File: src/rtl/branch_resolve_unit.sv
// Branch resolve unit: queues predicted BEQ/BNE records from decode, checks each against the
// EX outcome in order, trains the predictor and raises flush/redirect on a mispredict.
module branch_resolve_unit #(
  parameter int DEPTH = 4,
  parameter int CNTW  = 16
) (
  input  logic            CLK,
  input  logic            nRST,
  input  logic            pr_push,
  input  logic            pr_taken,
  input  logic [1:0]      pr_index,
  input  logic [31:0]     pr_target,
  input  logic [31:0]     pr_npc,
  input  logic            rs_valid,
  input  logic            rs_taken,
  output logic            full,
  output logic            upd_en,
  output logic [1:0]      upd_index,
  output logic            upd_taken,
  output logic            flush,
  output logic [31:0]     redirect_pc,
  output logic [CNTW-1:0] br_count,
  output logic [CNTW-1:0] mp_count,
  output logic            underflow
);

  localparam int AW = $clog2(DEPTH);
  typedef logic [AW:0] ptr_t;

  function automatic logic [CNTW-1:0] sat_inc(input logic [CNTW-1:0] v);
    return (v == {CNTW{1'b1}}) ? v : v + 1'b1;
  endfunction

  ptr_t          rd_ptr_p0, wr_ptr_p0;
  ptr_t          rd_ptr_nxt, wr_ptr_nxt;
  logic [AW-1:0] rd_idx, wr_idx;

  logic          q_taken  [DEPTH];
  logic [1:0]    q_index  [DEPTH];
  logic [31:0]   q_target [DEPTH];
  logic [31:0]   q_npc    [DEPTH];

  logic          empty, is_full, pop, mispred, push_ok;

  logic            vld_p1;
  logic            flush_p1;
  logic [1:0]      index_p1;
  logic            taken_p1;
  logic [31:0]     redirect_p1;
  logic [CNTW-1:0] br_cnt_p1;
  logic [CNTW-1:0] mp_cnt_p1;
  logic            underflow_p1;

  // Stage p0: queue occupancy and resolve decision
  assign rd_idx  = rd_ptr_p0[AW-1:0];
  assign wr_idx  = wr_ptr_p0[AW-1:0];
  assign empty   = (rd_ptr_p0 == wr_ptr_p0);
  assign is_full = (rd_idx == wr_idx) && (rd_ptr_p0[AW] != wr_ptr_p0[AW]);

  assign pop     = rs_valid && !empty;
  assign mispred = pop && (rs_taken != q_taken[rd_idx]);
  // A push racing a mispredict is on the wrong path and is discarded
  assign push_ok = pr_push && (!is_full || pop) && !mispred;

  always_comb begin
    rd_ptr_nxt = rd_ptr_p0;
    wr_ptr_nxt = wr_ptr_p0;
    if (pop)
      rd_ptr_nxt = rd_ptr_p0 + ptr_t'(1);
    if (mispred)
      wr_ptr_nxt = rd_ptr_nxt;
    else if (push_ok)
      wr_ptr_nxt = wr_ptr_p0 + ptr_t'(1);
  end

  always_ff @(posedge CLK) begin
    if (push_ok) begin
      q_taken[wr_idx]  <= pr_taken;
      q_index[wr_idx]  <= pr_index;
      q_target[wr_idx] <= pr_target;
      q_npc[wr_idx]    <= pr_npc;
    end
  end

  // Stage p1: registered training, redirect and statistics outputs
  always_ff @(posedge CLK or negedge nRST) begin
    if (!nRST) begin
      rd_ptr_p0    <= '0;
      wr_ptr_p0    <= '0;
      vld_p1       <= 1'b0;
      flush_p1     <= 1'b0;
      index_p1     <= '0;
      taken_p1     <= 1'b0;
      redirect_p1  <= '0;
      br_cnt_p1    <= '0;
      mp_cnt_p1    <= '0;
      underflow_p1 <= 1'b0;
    end else begin
      rd_ptr_p0 <= rd_ptr_nxt;
      wr_ptr_p0 <= wr_ptr_nxt;
      vld_p1    <= pop;
      flush_p1  <= mispred;
      if (pop) begin
        index_p1  <= q_index[rd_idx];
        taken_p1  <= rs_taken;
        br_cnt_p1 <= sat_inc(br_cnt_p1);
      end
      if (mispred) begin
        redirect_p1 <= rs_taken ? q_target[rd_idx] : q_npc[rd_idx];
        mp_cnt_p1   <= sat_inc(mp_cnt_p1);
      end
      if (rs_valid && empty)
        underflow_p1 <= 1'b1;
    end
  end

  assign full        = is_full;
  assign upd_en      = vld_p1;
  assign upd_index   = index_p1;
  assign upd_taken   = taken_p1;
  assign flush       = flush_p1;
  assign redirect_pc = redirect_p1;
  assign br_count    = br_cnt_p1;
  assign mp_count    = mp_cnt_p1;
  assign underflow   = underflow_p1;

endmodule

File: config.mk
export PLATFORM = ihp-sg13g2
export DESIGN_NAME = branch_resolve_unit
export DESIGN_NICKNAME = d
export VERILOG_FILES = /design/src/rtl/branch_resolve_unit.sv
export SDC_FILE = /design/constraint.sdc
export NUM_CORES = 1
export LEC_CHECK = 0
export ABC_AREA = 1
export BUFFER_PORTS_ARGS = -buffer_cell sg13g2_buf_4
export CAP_MARGIN = 30
export CORE_ASPECT_RATIO = 1.2
export CORE_UTILIZATION = 55
export DETAILED_ROUTE_END_ITERATION = 7
export GPL_ROUTABILITY_DRIVEN = 1
export PLACE_DENSITY = 0.77
export SETUP_SLACK_MARGIN = 0.02
export SYNTH_ARGS = -nofsm -noshare
export SYNTH_HDL_FRONTEND = slang
export SYNTH_SLANG_ARGS = --single-unit
File: constraint.sdc
create_clock -name CLK -period 2.3 [get_ports CLK]
set_input_delay 0.23 -clock CLK [delete_from_list [all_inputs] [get_ports CLK]]
set_output_delay 0.23 -clock CLK [all_outputs]
set_load 0.03 [all_outputs]
==> flow_summary_export.csv, run 1 <==
group,metric,value,unit
run_status,status,"complete, no violations",
sta,fin_crit,2.06,ns
die,num_rows,65,
layout,drive_above_1_share,11.4,%
die,initial_utilization,56.0,%
logic_synthesis,synthMuxAreaShare,2.35,%
sta,max_slew.worst_pin.slew,0.343,ns
grt,antenna_found_initial,0,
pwr,ir_drop,31600,uV
die,die_w,243,um
logic_synthesis,synth_top_flop_cell,"dfrbpq_1",
logic_synthesis,synth_xor_area_share,1.07,%
clock_network,clockRootBuffer,"buf_8",
die,die_height,285,um
route,final_antenna_net_count,0,
logic_synthesis,synth_top_area_share,59.0,%
logic_synthesis,ys_warn_count,1,
route,totalWireLength,57400,um
layout,area_delta_synth_final,24.0,%
grt,grt_max_degree,9,
logic_synthesis,syn_avg_cell_area,17.2,um^2
worst_setup_path,cp.arrival,2.24,ns
place,placed_cell_area,33000,um^2
logic_synthesis,synth_most_common_cell,"dfrbpq_1",
logic_synthesis,ys_types,30,
grt,grt_pass1_vias,13100,
grt,grt_pass1_wl,89200,um
layout,n_fill_cell,2323,
logic_synthesis,synth-seq-area-share,59.0,%
sta,finalSetupViolCount,0,
logic_synthesis,synthCells,1657,
die,die_area,69200,um^2
logic_synthesis,synth_comb_area_leader,"simple AND/OR/NAND/NOR gates",
die,tap_cells,0,
hold_path,whs_path_depth,3,
job,maxCapViolations,0,
sta,finClkSkew,0.00835,ns
clock_network,clockBufferDepth,3,
clock_network,cts_tree,"built",
pwr,p_leak,1220,nW
logic_synthesis,yosys.area.top_type,"dfrbpq_1",
worst_setup_path,required,2.48,ns
pwr,p_per_area,669,nW/um^2
hold_path,hold_path_class,"in2reg",
place,place.gp.congestion,0.496,
layout,final_area,35400,um^2
route,drcViolationCount,0,
clock_network,clk_pin_slew_worst_paths,0.03,ns
sta,max_freq,485,MHz
place,portBuffers,142,
grt,grt_use_total,10.9,%
logic_synthesis,synth_common_cells,"dfrbpq_1, nand2_1, o21ai_1",
worst_setup_path,end_kind,"flop",
layout,nets,2273,
logic_synthesis,ys_seq_elements,344,
clock_network,cts_max_level,3,
sta,slew_violations,0,
worst_setup_path,crit_path_start_kind,"flop",
die,ios,143,
route,wl_per_cell,26.0,um
sta,drv_fanout,0,
route,drtPass1Iterations,4,
logic_synthesis,synth.area.top_cells,"dfrbpq_1, o21ai_1, nand2_1",
grt,gr-total-overflow,0,
worst_setup_path,cp_max_fo,8,
die,core_area,50900,um^2
worst_setup_path,worst_r2r_path_depth,14,
logic_synthesis,synth_simple_gate_area_share,16.2,%
place,dp.final_hpwl,43600,um
route,viasPerCell,5.86,
clock_network,cts_num_sinks,344,
clock_network,cts_buffers,52,
logic_synthesis,syn_area,28600,um^2
route,dr_total_vias,12900,
worst_setup_path,crit_type,"reg2reg",
route,dr.first_iter.drc_count,823,
place,dp_cells,2142,
sta,hold_viol_final,0,
sta,grt_setup_unrepaired,"true",
layout,diodes,0,
clock_network,clk_latency,0.32,ns
logic_synthesis,synth_compound_area_share,15.5,%
sta,finalCritPeriodShare,89.6,%
layout,fin_cells,2204,
sta,relSlewSlack,86.3,%
sta,setup_tns,0,ns
## state kept, by name, indices dropped and copies added (netlist names)
name         flops
q_target       128
underflow        1
upd_en           1
upd_taken        1
q_index          8
upd_index        2
rd_ptr_p0        3
wr_ptr_p0        3
flush            1
mp_count        16
q_npc          128
q_taken          4
redirect_pc     32
br_count        16
## worst max-delay path, cell delays in order, from the launching register on
cell and delay, ns:
dfrbpq_1 0.22, buf_1 0.15, nand2_1 0.10, inv_2 0.09, a22oi_1 0.07, o21ai_1 0.07
xnor2_1 0.09, nand2_1 0.08, nand2_1 0.08, inv_1 0.11, nand3b_1 0.22, buf_2 0.17
buf_1 0.16, buf_1 0.17, o21ai_1 0.13
## metal layers
layer | wire length (um) | GRT usage (%)
Metal4 | 1890 | 0.0685
Metal3 | 24000 | 16.3
Metal2 | 31500 | 28.1
Metal5 | 0 | 0
## stage by stage
step	hold slack, ns	total power, mW	setup WS, ns	utilization [%]
6_report	0.0980	23.7	0.240	69.5
5_1_grt	0.0598	24.8	0.0117	69.5
4_1_cts	0.0678	23.7	0.155	69.4
3_5_place_dp	0.279	18.6	0.197	64.7
3_3_place_gp	0.275	18.4	0.279	64.7
2_1_floorplan	0.266	16.5	0.536	-
## final timing paths
kind	from	to	slack (ns)
max in group asynchronous	nRST	redirect_pc[24]	1.49
min in group asynchronous	nRST	br_count[9]	0.30
setup reg to reg	rd_ptr_p0[0]	q_npc[2][6]	0.24
hold / removal	rs_valid	underflow	0.1
hold reg to reg	q_target[1][7]	q_target[1][7]	0.28
setup / recovery	rd_ptr_p0[0]	q_npc[2][6]	0.24
## power breakdown
part / total [mW] / switching, mW / internal, mW
Clock: 5.05 / 1.74 / 3.30
Combinational: 6.06 / 3.59 / 2.46
Sequential: 12.6 / 0.917 / 11.7
## area by class of cell
type / count / area, um^2 / share of cell area (%)
Clock buffer: 57 / 2390 / 6.75
Multi-Input combinational cell: 1070 / 10000 / 28.3
Tie cell: 268 / 1950 / 5.49
Inverter: 123 / 673 / 1.90
Sequential cell: 344 / 16900 / 47.6
Timing Repair Buffer: 342 / 3530 / 9.98
## layout by cell type (no fill, tap or decap), types with 42 or more instances in the layout
master	instances
dfrbpq_1	344
nand2_1	333
o21ai_1	314
tiehi	268
buf_1	191
buf_4	143
inv_1	121
nand3_1	60
a21oi_1	48
nand2b_1	48
buf_16	48
a221oi_1	42
## cells by family after synthesis
family / after synthesis
DFF: 344
buffers and inverters: 242
and+or+nand+nor: 563
muxes: 37
other: 1
xor gates and xnor gates: 21
AOI/OAI and AO/OA: 449
## what timing repair did
item,4_1_cts,5_1_grt
gates resized for setup,0,1
hold buffers,0,0
setup buffers,0,5
endpoints found under the setup margin,0,23
No activity file was read; power rests on OpenSTA's default activity.
==> run 2: changes to the inputs <==
--- a/config.mk
+++ b/config.mk
@@ -9,10 +9,9 @@
 export BUFFER_PORTS_ARGS = -buffer_cell sg13g2_buf_4
 export CAP_MARGIN = 30
 export CORE_ASPECT_RATIO = 1.2
-export CORE_UTILIZATION = 55
+export CORE_UTILIZATION = 29
 export DETAILED_ROUTE_END_ITERATION = 7
 export GPL_ROUTABILITY_DRIVEN = 1
-export PLACE_DENSITY = 0.77
 export SETUP_SLACK_MARGIN = 0.02
 export SYNTH_ARGS = -nofsm -noshare
 export SYNTH_HDL_FRONTEND = slang
==> run 2 against run 1 <==
Non-clock buffer count decreased by 9. Clock skew decreased by 0.0015 ns. Global-route usage decreased by 4.4 points. Largest cell class unchanged.
==> flow_summary_export.csv, run 2 (same netlist as run 1, synthesis figures left out) <==
group,metric,value,unit
sta,max_freq,479,MHz
route,dr.first_iter.drc_count,671,
die,die_height,379,um
grt,grt_pass1_wl,92100,um
clock_network,clk_latency,0.27,ns
sta,finalSetupViolCount,0,
route,wl_metal2,30800,um
layout,area_delta_synth_final,24.9,%
route,dr_total_vias,12600,
worst_setup_path,worst_r2r_path_depth,11,
sta,drv_fanout,0,
worst_setup_path,cp.arrival,2.24,ns
clock_network,clk_pin_slew_worst_paths,0.02,ns
clock_network,cts_num_sinks,344,
route,wl_metal3,28600,um
clock_network,clockRootBuffer,"buf_16",
sta,finClkSkew,0.00689,ns
layout,final_common_cell,"dfrbpq_1",
sta,grt_setup_unrepaired,"false",
clock_network,cts_tree,"built",
sta,hold_viol_final,0,
place,dp.final_hpwl,47400,um
layout,final_cell_mix,"dfrbpq_1, nand2_1, o21ai_1",
place,place.gp.congestion,0.507,
hold_path,whs_path_depth,3,
clock_network,cts_hold_buffers,0,
grt,gr-total-overflow,0,
die,tap_cells,0,
die,core_area,97300,um^2
die,num_rows,90,
layout,drive_above_1_share,12.1,%
place,dp_cells,2136,
die,initial_utilization,29.3,%
layout,utilization,36.6,%
layout,nets,2264,
sta,setup_tns,0,ns
hold_path,hold_path_class,"in2reg",
job,maxCapViolations,0,
worst_setup_path,cp_max_fo,8,
layout,n_fill_cell,6133,
die,ios,143,
worst_setup_path,crit_path_start_kind,"flop",
route,wl_metal4,973,um
route,viasPerCell,5.73,
pwr,p_per_area,678,nW/um^2
pwr,ir_drop,22400,uV
route,drcViolationCount,0,
run_status,status,"complete, no violations",
die,die_area,122000,um^2
sta,fin_crit,2.09,ns
sta,relSlewSlack,86.4,%
route,wl_per_cell,27.5,um
route,drtPass1Iterations,5,
route,final_antenna_net_count,0,
clock_network,clockBufferDepth,3,
grt,grt_pass1_vias,13100,
route,maxUsedRoutingLayer,"Metal4",
clock_network,cts_max_level,3,
sta,slew_violations,0,
grt,grt_max_degree,9,
route,totalWireLength,60400,um
clock_network,cts_buffers,52,
place,portBuffers,142,
worst_setup_path,required,2.46,ns
layout,diodes,0,
worst_setup_path,crit_type,"reg2reg",
die,die_w,321,um
pwr,p_leak,4060,nW
sta,finalCritPeriodShare,90.8,%
grt,antenna_found_initial,0,
sta,hold_ws,0.145,ns
layout,fin_cells,2195,
sta,max_slew.worst_pin.slew,0.342,ns
grt,grt_use_total,6.42,%
worst_setup_path,end_kind,"flop",
-- run 2: per-stage QoR --
| stage | area (um^2) | power, mW | setup slack, ns |
|---|---|---|---|
| 3_5_place_dp | 33000 | 18.8 | 0.183 |
| 5_1_grt | 35700 | 25.3 | 0.0271 |
| 2_1_floorplan | 30500 | 16.5 | 0.536 |
| 3_3_place_gp | 33000 | 18.6 | 0.212 |
| 4_1_cts | 35600 | 24.3 | 0.159 |
| 6_report | 35700 | 24.2 | 0.213 |
-- run 2: report_power, final --
part	internal [mW]	switching (mW)	total [mW]
clock	3.60	1.79	5.39
sequential	11.7	0.930	12.6
combinational	2.52	3.66	6.18
total	17.8	6.38	24.2
-- run 2: path summary, 6_finish.rpt --
kind	start	endpoint	slack [ns]
setup / recovery	mp_count[0]	mp_count[8]	0.21
hold / removal	rs_valid	underflow	0.15
setup reg to reg	mp_count[0]	mp_count[8]	0.21
hold reg to reg	q_npc[0][29]	q_npc[0][29]	0.28
max in group asynchronous	nRST	redirect_pc[27]	1.44
min in group asynchronous	nRST	rd_ptr_p0[0]	0.17
-- run 2: worst max-delay path: stages, from the launching register on --
cell	delay [ns]
dfrbpq_1	0.24
nand2_2	0.10
nor3_2	0.17
nand4_1	0.25
nor3_2	0.19
nand3_1	0.22
nor3_2	0.18
nand3_1	0.15
buf_1	0.18
buf_1	0.17
nand3_1	0.06
nand2_1	0.05
-- run 2: layer usage --
metal	track usage [%]	vias to the layer above
Metal1	-	6635
Metal2	15.1	5765
Metal3	10.9	179
Metal4	0.0348	0
Metal5	0	-
-- run 2: timing repair --
action | in CTS | in global routing
gates resized for setup | 0 | 0
setup buffers | 0 | 2
setup endpoints to repair | 0 | 47
-- run 2: final cells by class --
cell class / instances / area [um^2] / share of cell area (%)
inverters: 123 / 673 / 1.89
clock buffers: 57 / 2590 / 7.25
flip-flops and latches: 344 / 16900 / 47.3
tie cells: 268 / 1950 / 5.46
repair buffers: 333 / 3590 / 10.1
multi-input cells: 1070 / 10000 / 28.1
==> run 3: changes to the inputs <==
==> constraint.sdc (replaced) <==
create_clock -name CLK -period 2 [get_ports CLK]
set_input_delay 0.2 -clock CLK [delete_from_list [all_inputs] [get_ports CLK]]
set_output_delay 0.2 -clock CLK [all_outputs]
set_load 0.03 [all_outputs]
==> run 3 against run 2 <==
Sequential share of layout area shrank 0.062 points. Highest routed layer is now Metal5. Non-clock buffer count up 16. Critical path type unchanged. Critical path depth up 3. First-iteration DRC count is 15% lower. Core utilization rose by 0.052 points.
==> flow_summary_export.csv, run 3 (same netlist as run 1, synthesis figures left out) <==
group,metric,value,unit
worst_setup_path,cp.arrival,1.98,ns
sta,finClkSkew,0.00717,ns
sta,fin_crit,1.84,ns
clock_network,cts_max_level,3,
worst_setup_path,cpMaxStageDelayCell,"dfrbpq_1",
place,place.gp.congestion,0.503,
clock_network,cts_hold_buffers,0,
die,die_height,379,um
sta,grt_setup_unrepaired,"false",
pwr,p_total,27.8,mW
clock_network,clockBufferDepth,3,
die,ios,143,
layout,area_delta_synth_final,25.0,%
worst_setup_path,path_cells,"inv_2 -> nor2_1 -> a22oi_1 -> o21ai_1 -> xnor2_1 -> nand2_1 -> nand2_1 -> inv_1 -> nand2_1 -> buf_4 -> buf_1 -> buf_1 -> nand2_1 -> o21ai_1",
grt,grt_pass1_vias,13000,
place,dp_cells,2153,
job,maxCapViolations,0,
place,placed_cell_area,33100,um^2
worst_setup_path,end_kind,"flop",
route,dr.first_iter.drc_count,568,
route,wl_per_cell,27.3,um
sta,drv_fanout,0,
run_status,status,"complete, no violations",
layout,drive_above_1_share,11.9,%
clock_network,cts_tree,"built",
layout,nets,2280,
route,final_antenna_net_count,0,
pwr,ir_drop,16800,uV
layout,regArea,16900,um^2
die,die_w,321,um
worst_setup_path,slowest_delay,0.23,ns
route,drcViolationCount,0,
place,dp.final_hpwl,46900,um
worst_setup_path,crit_path_start_kind,"flop",
layout,fin_cells,2211,
die,die_area,122000,um^2
grt,antenna_found_initial,0,
die,num_rows,90,
sta,setup_tns,0,ns
sta,max_slew.worst_pin.slew,0.340,ns
worst_setup_path,cp_common_cell,"nand2_1",
route,totalWireLength,60400,um
layout,n_fill_cell,6115,
pwr,p_per_area,778,nW/um^2
grt,grt_max_degree,9,
grt,grt_use_total,6.43,%
place,dp_worst_setup_slack,0.0202,ns
grt,grt_pass1_wl,92400,um
place,portBuffers,142,
clock_network,clk_latency,0.28,ns
layout,final_common_cell,"dfrbpq_1",
layout,multi_input_area,10000,um^2
sta,relSlewSlack,86.5,%
sta,finalCritPeriodShare,91.8,%
die,tap_cells,0,
die,core_area,97300,um^2
sta,finalSetupViolCount,0,
layout,final_area,35700,um^2
worst_setup_path,crit_type,"reg2reg",
worst_setup_path,required,2.14,ns
route,viasPerCell,5.75,
clock_network,clk_pin_slew_worst_paths,0.02,ns
clock_network,clockRootBuffer,"buf_16",
die,initial_utilization,29.3,%
route,drtPass1Iterations,5,
layout,diodes,0,
layout,final_cell_mix,"dfrbpq_1, nand2_1, o21ai_1",
grt,gr-total-overflow,0,
sta,hold_viol_final,0,
clock_network,cts_buffers,52,
route,dr_total_vias,12700,
clock_network,cts_num_sinks,344,
worst_setup_path,cp_max_fo,8,
pwr,p_leak,4060,nW
sta,layout_setup_ws,0.164,ns
sta,max_freq,545,MHz
sta,slew_violations,0,
hold_path,hold_path_class,"in2reg",
[run 3: worst max-delay path, delay by kind of cell, from the launching register on]
family,cells,cell delay [ns]
compound gates,3,0.19
xor+xnor,1,0.12
buf+inv,5,0.73
flops,1,0.23
simple gates,5,0.43
[run 3: what timing repair did]
item                       in CTS  in global routing
resized for setup               1                 11
cloned                          0                  0
setup endpoints to repair       3                119
setup buffers                   0                  1
pin swaps                       0                  1
[run 3: where the power goes]
part           switching, mW  internal [mW]  total, mW
logic                   4.21           2.89       7.10
registers               1.05           13.4       14.5
clock network           2.07           4.14       6.21
total                   7.33           20.4       27.8
[run 3: per-stage QoR]
| step | util (%) | hold slack [ns] |
|---|---|---|
| 4_1_cts | 36.7 | 0.0990 |
| 5_1_grt | 36.7 | 0.117 |
| 2_1_floorplan | - | 0.266 |
| 3_3_place_gp | 34.0 | 0.276 |
| 6_report | 36.7 | 0.140 |
| 3_5_place_dp | 34.0 | 0.279 |
[run 3: layout make-up]
cell class                 count  share of cell area [%]
clock buffer                  57                    7.24
inverter                     123                    1.89
multi-input combinational   1070                    28.0
sequential                   344                    47.2
tie                          268                    5.45
timing repair buffer         349                    10.2
[run 3: path summary, 6_finish.rpt]
check	from	endpoint	slack, ns	depth (start not counted)
max	rd_ptr_p0[1]	q_target[0][1]	0.16	14
min	rs_valid	underflow	0.14	3
max reg2reg	rd_ptr_p0[1]	q_target[0][1]	0.16	14
min reg2reg	q_npc[0][19]	q_npc[0][19]	0.28	2
max in group asynchronous	nRST	redirect_pc[27]	1.31	3
min in group asynchronous	nRST	redirect_pc[16]	0.17	1
[run 3: per-layer routing]
layer / GRT usage [%] / vias up / routed length [um]
Metal5: 0 / - / 61
Metal3: 10.9 / 198 / 28000
Metal4: 0.0556 / 4 / 1370
Metal2: 15.1 / 5840 / 30900
Metal1: - / 6676 / -
